### src/rtl/mem_port_arbiter_pkg.sv
// -----------------------------------------------------------------------------
// mem_port_arbiter_pkg
// Shared definitions for the instruction-fetch / data-stage memory arbiter:
// FSM state encoding, default fairness and timeout limits, and the requester
// identifier used to route a completed access back to its owner.
// -----------------------------------------------------------------------------
package mem_port_arbiter_pkg;

    // Default number of back-to-back data grants while a fetch is waiting.
    localparam int DEF_MAX_STREAK = 4;
    // Default number of cycles an access may wait for mem_ack.
    localparam int DEF_TIMEOUT    = 64;

    // FSM state encoding.
    localparam logic [1:0] ST_IDLE     = 2'd0;
    localparam logic [1:0] ST_ISSUE_IF = 2'd1;
    localparam logic [1:0] ST_ISSUE_D  = 2'd2;
    localparam logic [1:0] ST_RESP     = 2'd3;

    // Which requester owns the access currently in flight.
    typedef enum logic {
        SRC_IF = 1'b0,
        SRC_D  = 1'b1
    } src_e;

endpackage

### src/rtl/arb_counters.sv
// -----------------------------------------------------------------------------
// arb_counters
// Fairness streak counter and memory wait (timeout) counter for
// mem_port_arbiter.
//
// Ports
//   clk_i          clock, all state on rising edge
//   reset_i        asynchronous active-high reset
//   d_grant_i      data access granted this cycle
//   if_grant_i     fetch access granted this cycle
//   if_req_i       fetch request level (raw, as seen by the arbiter)
//   wait_en_i      an access is waiting for mem_ack this cycle
//   streak_full_o  streak has reached MAX_STREAK
//   timeout_o      this is the TIMEOUT-th waiting cycle without mem_ack
// -----------------------------------------------------------------------------
module arb_counters
    import mem_port_arbiter_pkg::*;
#(
    parameter int MAX_STREAK = DEF_MAX_STREAK,
    parameter int TIMEOUT    = DEF_TIMEOUT
) (
    input  logic clk_i,
    input  logic reset_i,
    input  logic d_grant_i,
    input  logic if_grant_i,
    input  logic if_req_i,
    input  logic wait_en_i,
    output logic streak_full_o,
    output logic timeout_o
);

    localparam int SW = (MAX_STREAK > 0) ? $clog2(MAX_STREAK + 1) : 1;
    localparam int WW = (TIMEOUT > 1) ? $clog2(TIMEOUT) : 1;

    logic [SW-1:0] streak_q, streak_d;
    logic [WW-1:0] wait_q, wait_d;

    assign streak_full_o = (streak_q == SW'(MAX_STREAK));
    // wait_q counts completed waiting cycles, so the cycle where it equals
    // TIMEOUT-1 is the last one mem_req may stay high.
    assign timeout_o     = wait_en_i && (wait_q == WW'(TIMEOUT - 1));

    always_comb begin
        streak_d = streak_q;
        if (if_grant_i) begin
            streak_d = '0;
        end else if (d_grant_i) begin
            // Only data grants that actually made a fetch wait count.
            if (!if_req_i) begin
                streak_d = '0;
            end else if (!streak_full_o) begin
                streak_d = streak_q + SW'(1);
            end
        end
    end

    always_comb begin
        wait_d = '0;
        if (wait_en_i && !timeout_o) begin
            wait_d = wait_q + WW'(1);
        end
    end

    always_ff @(posedge clk_i or posedge reset_i) begin
        if (reset_i) begin
            streak_q <= '0;
            wait_q   <= '0;
        end else begin
            streak_q <= streak_d;
            wait_q   <= wait_d;
        end
    end

endmodule

### src/rtl/mem_port_arbiter.sv
// -----------------------------------------------------------------------------
// mem_port_arbiter
// Shares one single-outstanding memory port between an instruction-fetch
// requester and a data-stage requester. Data wins by default; after
// MAX_STREAK consecutive data grants with a fetch waiting, the fetch wins.
// Fetches can be flushed; accesses without mem_ack for TIMEOUT cycles
// complete with zero data and a bus_err pulse.
//
// Ports
//   clk, reset                     clock, async active-high reset
//   if_req/if_addr/if_flush        fetch request, address, cancel pulse
//   if_ack/if_rdata                fetch completion pulse and data
//   d_req/d_we/d_addr/d_wdata      data request and operands
//   d_ack/d_rdata                  data completion pulse and data
//   stall_if/stall_d               x_req & ~x_ack
//   mem_req/mem_we/mem_addr/mem_wdata  shared memory port (outputs)
//   mem_ack/mem_rdata              memory completion and read data
//   bus_err                        timed-out access, coincident with x_ack
// -----------------------------------------------------------------------------
module mem_port_arbiter
    import mem_port_arbiter_pkg::*;
#(
    parameter int N          = 32,
    parameter int MAX_STREAK = DEF_MAX_STREAK,
    parameter int TIMEOUT    = DEF_TIMEOUT
) (
    input  logic         clk,
    input  logic         reset,
    input  logic         if_req,
    input  logic [N-1:0] if_addr,
    input  logic         if_flush,
    output logic         if_ack,
    output logic [N-1:0] if_rdata,
    input  logic         d_req,
    input  logic         d_we,
    input  logic [N-1:0] d_addr,
    input  logic [N-1:0] d_wdata,
    output logic         d_ack,
    output logic [N-1:0] d_rdata,
    output logic         stall_if,
    output logic         stall_d,
    output logic         mem_req,
    output logic         mem_we,
    output logic [N-1:0] mem_addr,
    output logic [N-1:0] mem_wdata,
    input  logic         mem_ack,
    input  logic [N-1:0] mem_rdata,
    output logic         bus_err
);

    logic [1:0]   state_q, state_d;
    src_e         owner_q;
    logic         discard_q, discard_d;
    logic         tmo_q, tmo_d;
    logic [N-1:0] addr_q, wdata_q, if_rdata_q, d_rdata_q;
    logic         we_q;

    logic         in_idle, in_issue, in_resp;
    logic         if_valid, grant_if, grant_d;
    logic         streak_full, timeout, acc_done;
    logic [N-1:0] resp_data;

    assign in_idle  = (state_q == ST_IDLE);
    assign in_resp  = (state_q == ST_RESP);
    assign in_issue = (state_q == ST_ISSUE_IF) || (state_q == ST_ISSUE_D);

    // A fetch being flushed in the same cycle is not a candidate.
    assign if_valid = if_req && !if_flush;
    assign grant_if = in_idle && if_valid && (streak_full || !d_req);
    assign grant_d  = in_idle && d_req && !(streak_full && if_valid);

    // mem_ack has priority over a timeout reached in the same cycle.
    assign acc_done  = in_issue && (mem_ack || timeout);
    assign resp_data = (mem_ack && !we_q) ? mem_rdata : '0;

    arb_counters #(
        .MAX_STREAK (MAX_STREAK),
        .TIMEOUT    (TIMEOUT)
    ) u_counters (
        .clk_i         (clk),
        .reset_i       (reset),
        .d_grant_i     (grant_d),
        .if_grant_i    (grant_if),
        .if_req_i      (if_req),
        .wait_en_i     (in_issue),
        .streak_full_o (streak_full),
        .timeout_o     (timeout)
    );

    always_comb begin
        state_d = state_q;
        case (state_q)
            ST_IDLE: begin
                if (grant_d) begin
                    state_d = ST_ISSUE_D;
                end else if (grant_if) begin
                    state_d = ST_ISSUE_IF;
                end
            end
            ST_ISSUE_IF, ST_ISSUE_D: begin
                if (acc_done) begin
                    state_d = ST_RESP;
                end
            end
            default: state_d = ST_IDLE;
        endcase
    end

    always_comb begin
        discard_d = discard_q;
        tmo_d     = tmo_q;
        if (in_resp) begin
            // Leaving RESP is the only way into IDLE.
            discard_d = 1'b0;
            tmo_d     = 1'b0;
        end else begin
            if ((state_q == ST_ISSUE_IF) && if_flush) begin
                discard_d = 1'b1;
            end
            if (in_issue && !mem_ack && timeout) begin
                tmo_d = 1'b1;
            end
        end
    end

    always_ff @(posedge clk or posedge reset) begin
        if (reset) begin
            state_q    <= ST_IDLE;
            owner_q    <= SRC_IF;
            discard_q  <= 1'b0;
            tmo_q      <= 1'b0;
            addr_q     <= '0;
            we_q       <= 1'b0;
            wdata_q    <= '0;
            if_rdata_q <= '0;
            d_rdata_q  <= '0;
        end else begin
            state_q   <= state_d;
            discard_q <= discard_d;
            tmo_q     <= tmo_d;
            if (grant_d) begin
                owner_q <= SRC_D;
                addr_q  <= d_addr;
                we_q    <= d_we;
                wdata_q <= d_wdata;
            end else if (grant_if) begin
                owner_q <= SRC_IF;
                addr_q  <= if_addr;
                we_q    <= 1'b0;
                wdata_q <= '0;
            end
            if (acc_done) begin
                if (owner_q == SRC_D) begin
                    d_rdata_q <= resp_data;
                end else begin
                    if_rdata_q <= resp_data;
                end
            end
        end
    end

    assign mem_req   = in_issue;
    assign mem_we    = in_issue && we_q;
    assign mem_addr  = addr_q;
    assign mem_wdata = wdata_q;

    // A flushed fetch still finishes on the memory side but is never acked.
    assign if_ack   = in_resp && (owner_q == SRC_IF) && !discard_q && !if_flush;
    assign d_ack    = in_resp && (owner_q == SRC_D);
    assign bus_err  = tmo_q && (if_ack || d_ack);
    assign if_rdata = if_rdata_q;
    assign d_rdata  = d_rdata_q;
    assign stall_if = if_req && !if_ack;
    assign stall_d  = d_req && !d_ack;

endmodule

### config.mk
export PLATFORM = asap7
export DESIGN_NAME = mem_port_arbiter
export DESIGN_NICKNAME = d
export VERILOG_FILES = /design/src/rtl/mem_port_arbiter_pkg.sv /design/src/rtl/arb_counters.sv /design/src/rtl/mem_port_arbiter.sv
export SDC_FILE = /design/constraint.sdc
export NUM_CORES = 1
export LEC_CHECK = 0
export BUFFER_PORTS_ARGS = -buffer_cell BUFx2_ASAP7_75t_R
export CORE_MARGIN = 1
export CORE_UTILIZATION = 35
export CORNER = BC
export CTS_CLUSTER_SIZE = 16
export DETAILED_ROUTE_END_ITERATION = 10
export GPL_TIMING_DRIVEN = 0
export MAX_ROUTING_LAYER = M5
export SETUP_SLACK_MARGIN = 10.0
export SLEW_MARGIN = 20
export SYNTH_ARGS = -nofsm -noshare
export SYNTH_HDL_FRONTEND = slang
export SYNTH_SLANG_ARGS = --single-unit
### constraint.sdc
# times in ps, capacitances in fF
create_clock -name clk -period 370 [get_ports clk]
set_clock_uncertainty 10 [all_clocks]
set_input_delay 18.5 -clock clk [delete_from_list [all_inputs] [get_ports clk]]
set_output_delay 18.5 -clock clk [all_outputs]
set_load 2 [all_outputs]
After elaboration in Yosys (flattened, before gate mapping)
Cells that the tools add are included.

Register bits after elaboration: 143. Output and inout port bits: 135. Word-level logic and storage cells: 86.

$add $sub $neg: 2. Eq/ne operators: 8. Mux-type cells: 21. Bitwise operators: 1. Reduce and logical (&&, ||, !) cells: 43.

Operator list (count): 32-bit 2-to-1 mux (5); 1-bit logical AND (21); 3-bit 2-to-1 mux (4); 1-bit zero test (9); 2-bit AND reduction (4); 1-bit 2-to-1 mux (7); 6-bit by 1-bit adder with 6-bit output, second input constant (1); 6-bit == test, second input constant (1); 2-bit 2-to-1 mux (3); 6-bit 2-to-1 mux (1); 2-bit nonzero test (3); 2-bit == test, second input constant (2); 1-bit logical OR (4); 2-bit case mux with 2 select lines (1); 3-bit by 1-bit adder with 3-bit output, second input constant (1); 3-bit == test, second input constant (1); 3-bit by 1-bit != test with 1-bit output, second input constant (1); 3-bit != test, second input constant (1); 2-bit by 1-bit == test with 1-bit output, second input constant (1); 2-bit zero test (1); 2-bit != test, second input constant (1); 2-bit OR reduction (1); 1-bit inverter (1).

Logic depth before layout (Yosys ltp)
Gate-level depths: netlist of run 1.

Word-level depth: 7. Depth in mapped cells: 7. Gate-level depth less buffers: 4.

Hierarchy
A second synthesis of run 1 with hierarchy kept.

Cell total of the unflattened synthesis: 711. Area total of the unflattened synthesis: 102.920 sq um.

Modules (own cells, without submodules): mem_port_arbiter (times used 1, cells an instance 665, area an instance 96.199 sq um, sequential area each 50.797 sq um); arb_counters (times used 1, cells an instance 46, area an instance 6.721 sq um, sequential area each 3.412 sq um).

Worst setup path before layout of run 1
Ideal clock, no wire load.

Path kind: register -> register. From: register u_counters.wait_q[0]. To: register d_rdata_q[0], in the netlist d_rdata[0]. Arrival time: 170.7 ps. Slack: 184.1 ps. Stages on the path, launching flop included: 6. Buffers on the path: 1. Cell sequence: DFFASRHQNx1 > OR5x1 > OAI21x1 > NAND3x2 > BUFx6f > AO21x2.

Cells in the longest elaborated chain, start to end: 5.

RTL lines: start, declared (line arb_counters.sv:36) `logic [WW-1:0] wait_q, wait_d;`; start signal, assigned (line arb_counters.sv:70) `wait_q <= wait_d;`; 6-bit == test (line arb_counters.sv:41) `assign timeout_o = wait_en_i && (wait_q == WW'(TIMEOUT - 1));`; 1-bit logical AND (line arb_counters.sv:41); 1-bit logical OR (line mem_port_arbiter.sv:73) `assign acc_done = in_issue && (mem_ack || timeout);`; 1-bit logical AND (line mem_port_arbiter.sv:73); 2-bit AND reduction (no source line); end signal, assigned (line mem_port_arbiter.sv:154) `d_rdata_q <= resp_data;`; end, declared (line mem_port_arbiter.sv:55) `logic [N-1:0] addr_q, wdata_q, if_rdata_q, d_rdata_q;`.

Every way passes these cells. A chain may end at the register's enable or synchronous reset.

Worst setup path after layout of run 1
From: register owner_q. To: output port stall_if.

Cells in the longest elaborated chain, start to end: 6.

RTL lines: start, declared (line mem_port_arbiter.sv:52) `src_e owner_q;`; start signal, assigned (line mem_port_arbiter.sv:129) `owner_q <= SRC_IF;`; start signal, assigned (line mem_port_arbiter.sv:142) `owner_q <= SRC_D;`; start signal, assigned (line mem_port_arbiter.sv:147) `owner_q <= SRC_IF;`; 1-bit inverter (no source line); 1-bit logical AND (3 in series) (line mem_port_arbiter.sv:168) `assign if_ack = in_resp && (owner_q == SRC_IF) && !discard_q && !if_flush;`; 1-bit zero test (line mem_port_arbiter.sv:173) `assign stall_if = if_req && !if_ack;`; 1-bit logical AND (line mem_port_arbiter.sv:173); end, declared (line mem_port_arbiter.sv:40) `output logic stall_if,`.

Every way passes these cells.

==> key figures, run 1 <==
CTS
  – Num CTS Buffers: 17
  – Clk buf depth: 2
  – Max H-tree Level: 4
  – CTS tree: done
  – Setup repair bufs after CTS: 0
  – Clock sinks: 143
  – Worst-path clk slew: 14 ps
  – CTS resizes: 0
  – Skew-Pair Late Insertion Delay: 64 ps
  – CTS Root Cell: BUFx4

GRT
  – Number of global-route vias before repair: 8,670
  – Largest net degree at the start of global routing: 49
  – Grt ovf: 0
  – First-pass GRT wire length: 4.37 mm
  – Total track usage: 13.0%

Floorplan
  – Die Y: 18.8 um
  – Row Count: 61
  – Top Ports: 270
  – Die area: 353 um^2
  – Die Wd: 18.8 um
  – Core Area: 276 um^2
  – Initial Utilization: 35.8%

Layout
  – Area of the multi-input gates: 32.9 um^2
  – Non-filler cells, final: 1,674
  – Post-route cell area: 169 um^2
  – Antenna cells: 0
  – Layout cell share with drive strength beyond 1: 59.9%
  – Fin nets: 1,675
  – Fillers: 1,354
  – Register area: 54.2 um^2
  – Area Overhead vs Synth: 71.1%

Worst setup path
  – Crit-path max FO: 8
  – Worst path top cell family by delay: simple AND/OR/NAND/NOR gates
  – CP max stage delay: 45 ps
  – Critical path's slowest cell: OR5x1
  – Crit path DAT: 233 ps
  – Crit path from: owner_q
  – WP data required: 342 ps
  – WS Path Type: reg2out
  – FF-to-FF Start: state_q[0]
  – Crit path top cell by count: BUFx2
  – Crit path cell chain: BUFx2 -> INVx2 -> OR5x1 -> AND2x2 -> BUFx2
  – Setup crit end kind: output port
  – Startpoint Class: flip-flop
  – Crit path buffers/inverters: 3

Detailed routing
  – M3 WL: 1.57 mm
  – M2 wire length: 1.12 mm
  – DRT iter0 DRCs: 231
  – Antenna-violating nets left: 0
  – Drt first pass iters: 4
  – Drt drc: 0
  – Detailed-route via count: 10,300
  – M4 wire len: 433 um
  – Total Wirelength: 3.27 mm
  – Via-to-Cell Ratio: 6.15
  – Drt wl/cell: 1.95 um

Timing
  – Final setup TNS: 0 ps
  – Final period utilization: 70.6%
  – Max-slew violations: 0
  – Max-slew headroom: 53.2%
  – Least-Margin Pin Slew: 150 ps
  – RSZ-0062 raised after global routing: false
  – Hold Violations, Final: 0
  – Hold slack: 2.64 ps
  – Final setup fails: 0
  – Tmin final: 261 ps
  – Max Clock Freq: 3.83 GHz

Place
  – Routability-driven placement congestion ratio: 0.606
  – Post-Place Cells: 1,167
  – DP HPWL: 2.07 mm
  – # port buffers: 269
  – Cell Area, Placed: 129 um^2

Logic synthesis
  – Avg Cell Area, Syn: 0.156 um^2
  – FF+latch count, synth: 143
  – Yosys top cell by area: DFFASRHQNx1
  – Synth top area share: 55.0%
  – Sequential area share after synthesis: 55.0%
  – Synth warn: 1
  – Most numerous cell in the Yosys netlist: DFFASRHQNx1
  – Post-synth top flop: DFFASRHQNx1
  – Largest cells by area after synthesis: DFFASRHQNx1, AND5x1, AO21x2
  – Synthesized cell area: 98.6 um^2
  – FFs w/ async S/R, synth: 100%
  – Synth unique cells: 32
  – Post-synth top cells: DFFASRHQNx1, INVx1, AND5x1, AO21x2, BUFx2
  – Cell count after synthesis: 631

Pwr
  – Leak pwr: 80.0 nW
  – Total power draw: 3.54 mW
  – Maximum vdd ir drop: 5.91 mV
  – Pwr per Cell Area: 21,000 mW/mm^2

Outcome
  – Status: completed

Flow run
  – MaxCap Viol Count: 0

Worst hold path
  – Hold path start: mem_rdata[26]
  – Hold Crit Class: in2reg
## cell type report
type                            count  area share, %
Buffer                             61           3.10
Clock buffer                       21           2.45
Tie cell                          143           3.71
Sequential cell                   143           32.1
Inverter                          142           3.71
Tap cell                          122           2.11
Timing Repair Buffer              748           32.8
Clock inverter                     10          0.536
Multi-Input combinational cell    284           19.5
## metrics by stage
stage | setup slack, ps | utilization (%)
after floorplan | 74.2 | -
after global placement | -12.1 | 46.4
after detailed placement | 168 | 46.8
after CTS | 112 | 55.0
after global routing | 104 | 61.2
final | 109 | 61.2
## metal layers
layer  global-route usage (%)  up-vias  share of wire (%)
M7                          -        -                  0
M6                          -        0                  0
M5                       3.18        0                4.5
M4                       5.08      141                 13
M3                       18.9      800                 48
M2                       22.3     5457                 34
M1                          -     3900                  -
## path summary, 6_finish.rpt
path                           endpoint  slack [ps]  cells past startpoint
max in group asynchronous   if_rdata[4]         269                      7
setup reg to reg           mem_addr[26]         142                      9
hold reg to reg                   tmo_q          32                      1
min in group asynchronous  if_rdata[22]          12                      7
setup / recovery               stall_if         109                      5
hold / removal             if_rdata[26]           3                      5
## state kept, by name (all words and copies together) (netlist names)
signal and flops:
state_q 2, discard_q 1, mem_wdata 32, d_rdata 32, u_counters.streak_q 3, we_q 1
u_counters.wait_q 6, if_rdata 32, owner_q 1, tmo_q 1, mem_addr 32
## what timing repair did
| item | CTS | global route |
|---|---|---|
| hold buffers | 241 | 235 |
| endpoints found under the hold margin | 177 | 120 |
| setup endpoints to repair | 0 | 0 |
## worst reg2reg max path: stages (launching register included)
cell	delay, ps
DFFASRHQNx1	39
BUFx3	19
AND2x2	21
BUFx4f	19
BUFx2	28
AND4x1	25
BUFx2	13
AO221x1	13
BUFx2	13
BUFx2	13
## cell usage in the layout, fill, tap and decap left out, types with 4 or more instances in the layout
master	count
AND4x1	32
AO21x1	7
AND5x1	64
BUFx10	16
TIEHIx1	143
AND3x1	7
BUFx3	13
AO21x2	62
BUFx2	785
OAI21x1	4
AO221x1	32
INVx1	140
BUFx6f	7
INVx3	4
AO22x1	34
AND2x2	14
INVx5	5
OR3x1	4
DFFASRHQNx1	143
XOR2x2	4
## cell families after synthesis
kind of cell / share of synthesized area [%]
buffers and inverters: 11.6
AO/OA/AOI/OAI: 18.0
flip-flops: 55.0
AND/OR/NAND/NOR: 14.7
XOR/XNOR: 0.651
other: 0.0444
## power by group
part	internal (mW)	total [mW]	switching (mW)
combinational	1.01	1.97	0.956
sequential	0.897	0.987	0.0896
clock	0.330	0.582	0.252
total	2.24	3.54	1.30
(Power assumes the default switching activity.)
==> run 2, diff against run 1 <==
--- a/config.mk
+++ b/config.mk
@@ -5,6 +5,7 @@
 export SDC_FILE = /design/constraint.sdc
 export NUM_CORES = 1
 export LEC_CHECK = 0
+export ABC_AREA = 1
 export BUFFER_PORTS_ARGS = -buffer_cell BUFx2_ASAP7_75t_R
 export CORE_MARGIN = 1
 export CORE_UTILIZATION = 35
==> constraint.sdc (replaced) <==
# times in ps, capacitances in fF
create_clock -name clk -period 220 [get_ports clk]
set_clock_uncertainty 10 [all_clocks]
set_input_delay 11 -clock clk [delete_from_list [all_inputs] [get_ports clk]]
set_output_delay 11 -clock clk [all_outputs]
set_load 2 [all_outputs]
==> run 2 against run 1 <==
- the flow now finishes with violations (negative setup slack)
- cell count increased by 20%
- clock power rose by 72%
- worst hold slack lost 0.91 ps
- sequential share of layout area is 5.4 points lower
- synthesized area rose by 14%
- critical endpoint is now if_rdata[4]
- largest power group unchanged
==> key figures, run 2 <==
Outcome
  – Status: finished with violations
  – Violated checks: negative setup slack

Worst setup path
  – Crit path DAT: 259 ps
  – WS Path Type: reg2reg
  – FF-to-FF Start: state_q[1]
  – Setup crit end kind: flip-flop
  – Startpoint Class: flip-flop
  – WP data required: 257 ps
  – Crit-path max FO: 6
  – Crit path from: state_q[1]

Logic synthesis
  – Synth top area share: 48.4%
  – Cell count after synthesis: 795
  – Post-synth top flop: DFFASRHQNx1
  – FF+latch count, synth: 143
  – Synth warn: 1
  – Avg Cell Area, Syn: 0.141 um^2
  – Largest cells by area after synthesis: DFFASRHQNx1, NOR2x1, AOI21x1
  – Yosys top cell by area: DFFASRHQNx1
  – Sequential area share after synthesis: 48.4%
  – FFs w/ async S/R, synth: 100%
  – Post-synth top cells: INVx1, DFFASRHQNx1, NOR2x1, AOI21x1
  – Synth unique cells: 26
  – Synthesized cell area: 112 um^2
  – Most numerous cell in the Yosys netlist: INVx1

CTS
  – Worst-path clk slew: 11 ps
  – CTS Root Cell: BUFx4
  – CTS tree: done
  – Max H-tree Level: 4
  – Skew-Pair Late Insertion Delay: 63 ps
  – Num CTS Buffers: 17
  – Clock sinks: 143
  – Clk buf depth: 2

Timing
  – Tmin final: 221 ps
  – Max-slew headroom: 42.5%
  – Final period utilization: 100%
  – Hold Violations, Final: 0
  – Max Clock Freq: 4.52 GHz
  – Max-slew violations: 0
  – Final setup fails: 4
  – Least-Margin Pin Slew: 184 ps
  – RSZ-0062 raised after global routing: true
  – Hold slack: 1.73 ps
  – Setup ws final: -1.05 ps

Worst hold path
  – Hold path start: mem_ack
  – Hold Crit Class: in2reg

Floorplan
  – Die Y: 19.9 um
  – Core Area: 313 um^2
  – Initial Utilization: 35.8%
  – Top Ports: 270
  – Row Count: 65
  – Die Wd: 19.9 um
  – Die area: 396 um^2

GRT
  – Largest net degree at the start of global routing: 52
  – Total track usage: 13.2%
  – Grt ovf: 0
  – First-pass GRT wire length: 4.98 mm
  – Number of global-route vias before repair: 9,763

Place
  – DP HPWL: 2.19 mm
  – # port buffers: 269
  – Post-Place Cells: 1,338
  – Cell Area, Placed: 142 um^2
  – Post-Place Setup Slack: -4.89 ps
  – Routability-driven placement congestion ratio: 0.599

Layout
  – Finished Core Util: 65.0%
  – Fin nets: 2,008
  – Register area: 54.2 um^2
  – Post-route cell area: 203 um^2
  – Fillers: 1,503
  – Area Overhead vs Synth: 81.4%
  – Antenna cells: 0
  – Commonest cells after routing, fill and taps aside: BUFx2, INVx1, DFFASRHQNx1, TIEHIx1, NOR2x1
  – Layout cell share with drive strength beyond 1: 59.2%
  – Non-filler cells, final: 2,014
  – Area of the multi-input gates: 47.1 um^2
  – Most common cell after layout, fill and taps aside: BUFx2

Detailed routing
  – Drt drc: 0
  – Drt wl/cell: 2.01 um
  – Drt first pass iters: 4
  – DRT iter0 DRCs: 183
  – Via-to-Cell Ratio: 5.92
  – Detailed-route via count: 11,900
  – Antenna-violating nets left: 0
  – Total Wirelength: 4.05 mm

Pwr
  – Maximum vdd ir drop: 9.26 mV
  – Leak pwr: 109 nW
  – Pwr per Cell Area: 35,900 mW/mm^2

Flow run
  – MaxCap Viol Count: 0
[run 2: cell types whose count changed after synthesis, sizes merged, moves of 39 or more]
cell	change
NOR2	+140
AOI21	+68
AO21	-67
INV	+39
AND5	-64
[run 2: per-stage QoR]
stage                     setup TNS (ps)  power, mW
after floorplan                        0       4.45
after global placement              -108       5.33
after detailed placement           -92.6       5.34
after CTS                          -2.93       6.86
after global routing                -399       7.54
final                              -1.82       7.30
[run 2: path summary, 6_finish.rpt]
kind | end | slack [ps] | depth (start not counted)
min reg2reg | tmo_q | 30 | 1
max reg2reg | if_rdata[4] | -1 | 10
min in group asynchronous | d_rdata[2] | 3 | 7
max in group asynchronous | discard_q | 111 | 7
min | state_q[1] | 2 | 5
max | if_rdata[4] | -1 | 10
[run 2: per-layer routing]
layer	wire length, um	up-vias	track usage [%]
M4	448	176	4.77
M7	0	-	-
M1	-	4494	-
M3	2080	898	20.3
M5	157	0	2.44
M2	1360	6363	21.9
M6	0	0	-
[run 2: worst max-delay path, stage by stage, from the launching register on]
cell and delay, ps:
DFFASRHQNx1 56, NOR2x2 19, BUFx3 18, NOR2x2 15, INVx4 7, AOI21x1 12
BUFx6f 18, BUFx6f 16, BUFx12f 13, AOI21x1 8, NOR2x1 10
[run 2: power by group]
group	switching [mW]	internal, mW
sequential	0.187	1.73
clock	0.411	0.589
combinational	2.35	2.03
total	2.95	4.35
[run 2: kinds of logic (layout without fill, tap and decap cells)]
| family | count (synthesis) | count (layout) | share of synthesized area (%) |
|---|---|---|---|
| compound gates | 209 | 209 | 22.5 |
| xor+xnor | 2 | 2 | 0.286 |
| buf+inv | 230 | 1177 | 12.0 |
| flops | 143 | 143 | 48.4 |
| other cells | 1 | 143 | 0.0390 |
| simple gates | 210 | 210 | 16.8 |
[run 2: area by class of cell]
class | instances | area share, %
well taps | 130 | 1.87
tie cells | 143 | 3.08
clock inverters | 7 | 0.294
clock buffers | 23 | 2.23
plain buffers | 49 | 3.63
inverters | 181 | 3.98
multi-input cells | 421 | 23.2
flip-flops and latches | 143 | 26.7
repair buffers | 917 | 35.1
[run 2: repair_timing]
item | CTS | global route
gates cloned | 13 | 8
endpoints found under the setup margin | 132 | 139
setup buffers | 22 | 19
hold endpoints to repair | 200 | 80
pin swaps | 59 | 63
gates resized for setup | 103 | 95
hold buffers | 283 | 306
==> run 3, diff against run 2 <==
--- a/config.mk
+++ b/config.mk
@@ -7,6 +7,7 @@
 export LEC_CHECK = 0
 export ABC_AREA = 1
 export BUFFER_PORTS_ARGS = -buffer_cell BUFx2_ASAP7_75t_R
+export CAP_MARGIN = 20
 export CORE_MARGIN = 1
 export CORE_UTILIZATION = 35
 export CORNER = BC
@@ -14,8 +15,11 @@
 export DETAILED_ROUTE_END_ITERATION = 10
 export GPL_TIMING_DRIVEN = 0
 export MAX_ROUTING_LAYER = M5
+export PLACE_DENSITY = 0.71
 export SETUP_SLACK_MARGIN = 10.0
 export SLEW_MARGIN = 20
 export SYNTH_ARGS = -nofsm -noshare
 export SYNTH_HDL_FRONTEND = slang
+export SYNTH_HIERARCHICAL = 1
+export SYNTH_MINIMUM_KEEP_SIZE = 0
 export SYNTH_SLANG_ARGS = --single-unit
==> run 3 against run 2 <==
- the flow finishes with violations (negative hold slack, negative setup slack)
- cell count is 2.6% lower
- maximum frequency is 6.3% lower
- die area shrank 0.32%
- combinational power is 16% lower
- first-iteration DRC count down 1.1%
- routed wire length is 2.1% higher
- via count down 0.40%
- setup slack got worse by 15 ps
- worst hold slack worse by 25 ps
- sequential cell count is the same
- clock-buffer cell count is 1 higher
- largest cell class unchanged
- largest power group unchanged
==> key figures, run 3 <==
Outcome
  – Status: finished with violations
  – Violated checks: negative hold slack, negative setup slack

GRT
  – Largest net degree at the start of global routing: 55
  – First-pass GRT wire length: 4.89 mm
  – Number of global-route vias before repair: 9,436
  – Grt ovf: 0
  – Total track usage: 12.9%

Layout
  – Commonest cells after routing, fill and taps aside: BUFx2, INVx1, DFFASRHQNx1, TIEHIx1, OAI21x1
  – Finished Core Util: 63.5%
  – Layout cell share with drive strength beyond 1: 56.4%
  – Fin nets: 1,953
  – Area Overhead vs Synth: 77.9%
  – Antenna cells: 0
  – Most common cell after layout, fill and taps aside: BUFx2

Worst setup path
  – Setup crit end kind: flip-flop
  – CP max stage delay: 55 ps
  – Crit path DAT: 273 ps
  – WS Path Type: reg2reg
  – Critical path's slowest cell: DFFASRHQNx1
  – Startpoint Class: flip-flop
  – WP data required: 257 ps
  – Crit path cell chain: NOR2x1 -> NOR2x2 -> AND3x4 -> OAI21x1 -> BUFx6f -> BUFx12f -> BUFx12f -> OAI21x1 -> OAI21x1
  – Crit-path max FO: 10
  – Crit path top cell by count: OAI21x1

Logic synthesis
  – Synth warn: 33
  – FF+latch count, synth: 143
  – Main combinational cell family by area after synthesis: compound AO/OA/AOI/OAI gates
  – Largest cells by area after synthesis: DFFASRHQNx1, OAI21x1, OAI22x1
  – Synthesized cell area: 112 um^2
  – Adder-Cell Fraction of Synth Area: 0%
  – Compound-cell area share of the yosys netlist: 26.5%
  – Sequential area share after synthesis: 48.6%
  – Xor and xnor area share after synthesis: 0.575%
  – Avg Cell Area, Syn: 0.151 um^2
  – Synth unique cells: 28
  – Post-synthesis simple-gate area fraction: 10.3%
  – Most numerous cell in the Yosys netlist: INVx1
  – Yosys top cell by area: DFFASRHQNx1
  – Post-synth top cells: INVx1, DFFASRHQNx1, OAI21x1, OAI22x1, NOR2x1
  – FFs w/ async S/R, synth: 100%
  – Synth top area share: 48.6%
  – Cell count after synthesis: 739
  – Post-synth top flop: DFFASRHQNx1

CTS
  – Clock sinks: 143
  – CTS tree: done
  – CTS Root Cell: BUFx4
  – Num CTS Buffers: 17
  – Max H-tree Level: 4
  – Clk buf depth: 2
  – Skew-Pair Late Insertion Delay: 62 ps
  – Worst-path clk slew: 13 ps

Pwr
  – Leak pwr: 107 nW
  – Maximum vdd ir drop: 9.20 mV
  – Pwr per Cell Area: 32,400 mW/mm^2

Floorplan
  – Core Area: 313 um^2
  – Die Y: 19.9 um
  – Row Count: 65
  – Initial Utilization: 35.7%
  – Die area: 394 um^2
  – Die Wd: 19.9 um
  – Top Ports: 270

Place
  – Routability-driven placement congestion ratio: 0.616
  – # port buffers: 269
  – DP HPWL: 2.13 mm

Timing
  – Setup ws final: -15.8 ps
  – Final period utilization: 107%
  – Least-Margin Pin Slew: 142 ps
  – RSZ-0062 raised after global routing: true
  – Final setup TNS: -992 ps
  – Max-slew violations: 0
  – Max-slew headroom: 55.7%
  – Hold Violations, Final: 12
  – Final setup fails: 135
  – Max Clock Freq: 4.24 GHz
  – Tmin final: 236 ps
  – Hold slack: -23.7 ps

Detailed routing
  – DRT iter0 DRCs: 181
  – Via-to-Cell Ratio: 6.06
  – Detailed-route via count: 11,900
  – Antenna-violating nets left: 0
  – Drt wl/cell: 2.11 um
  – Drt drc: 0
  – Total Wirelength: 4.13 mm
  – Drt first pass iters: 4

Flow run
  – MaxCap Viol Count: 0

Worst hold path
  – Hold Crit Class: in2reg
==> run 3: cell count changes after synthesis, moves of 7 or more <==
| cell | previous run | this run |
|---|---|---|
| AOI22x1 | 32 | 0 |
| OAI22x1 | 0 | 65 |
| AND3x1 | 37 | 3 |
| AOI21x1 | 71 | 35 |
| OAI21x1 | 37 | 133 |
| AO22x1 | 33 | 0 |
| BUFx12f | 6 | 19 |
| NOR2x1 | 141 | 44 |
| OA21x2 | 34 | 1 |
| BUFx2 | 31 | 14 |
| NAND2x1 | 14 | 43 |
| NAND2x2 | 1 | 8 |
==> run 3: logic make-up (layout without fill, tap and decap cells) <==
logic type / after synthesis / in the layout
flops: 143 / 143
xor+xnor: 4 / 4
compound gates: 238 / 238
buf+inv: 234 / 1185
simple gates: 118 / 118
other cells: 2 / 143
==> run 3: cell type report <==
| cell class | instances | area [um^2] |
|---|---|---|
| buffer | 42 | 7.49 |
| clock buffer | 24 | 4.51 |
| clock inverter | 8 | 0.627 |
| fill | 1308 | 114 |
| inverter | 191 | 8.66 |
| multi-input combinational | 360 | 42.0 |
| sequential | 143 | 54.2 |
| tap | 130 | 3.79 |
| tie | 143 | 6.25 |
| timing repair buffer | 920 | 71.1 |
==> run 3: final timing paths <==
path	depth (start not counted)	to	from	slack, ps
worst min register to register	1	mem_wdata[14]	mem_wdata[14]	27
min in group asynchronous	7	discard_q	reset	4
worst max register to register	9	d_rdata[6]	state_q[0]	-16
max in group asynchronous	7	d_rdata[27]	reset	132
worst min-delay path	5	mem_addr[1]	if_addr[1]	-24
worst max-delay path	9	d_rdata[6]	state_q[0]	-16
==> run 3: report_power, final <==
| group | leakage (nW) | switching [mW] | internal (mW) | total, mW |
|---|---|---|---|---|
| combinational | 86.3 | 1.97 | 1.70 | 3.66 |
| clock | 4.65 | 0.414 | 0.580 | 0.994 |
| sequential | 15.8 | 0.295 | 1.48 | 1.77 |
==> run 3: timing repair <==
item / in CTS / in global routing
setup buffers: 29 / 6
setup endpoints to repair: 142 / 141
cloned: 14 / 1
pin swaps: 21 / 21
gates resized for setup: 63 / 11
hold buffers: 274 / 328
endpoints found under the hold margin: 279 / 101
==> run 3: per-stage QoR <==
stage / hold slack (ps) / instances / total power [mW] / instance area [um^2] / setup slack, ps
3_5_place_dp: 14.5 / 1281 / 4.69 / 142 / -37.7
4_1_cts: -51.2 / 1630 / 6.19 / 174 / -12.4
5_1_grt: -26.5 / 1961 / 6.62 / 199 / -20.3
6_report: -23.7 / 1961 / 6.43 / 199 / -15.8
2_1_floorplan: -1.86 / 880 / 3.94 / 118 / -15.7
3_3_place_gp: 14.5 / 1279 / 4.67 / 142 / -38.5
==> run 3: critical path, delay by kind of cell (launching register included) <==
kind / cells / cell delay (ps)
buffers and inverters: 3 / 50
AO/OA/AOI/OAI: 3 / 33
flip-flops: 1 / 55
AND/OR/NAND/NOR: 3 / 65
==> run 3: per-layer routing <==
layer | GRT usage, % | vias to the layer above | routed length, um
M7 | - | - | 0
M6 | - | 0 | 0
M5 | 2.69 | 0 | 217
M4 | 4.70 | 210 | 474
M3 | 20.2 | 1047 | 2160
M2 | 20.9 | 6299 | 1270
M1 | - | 4327 | -
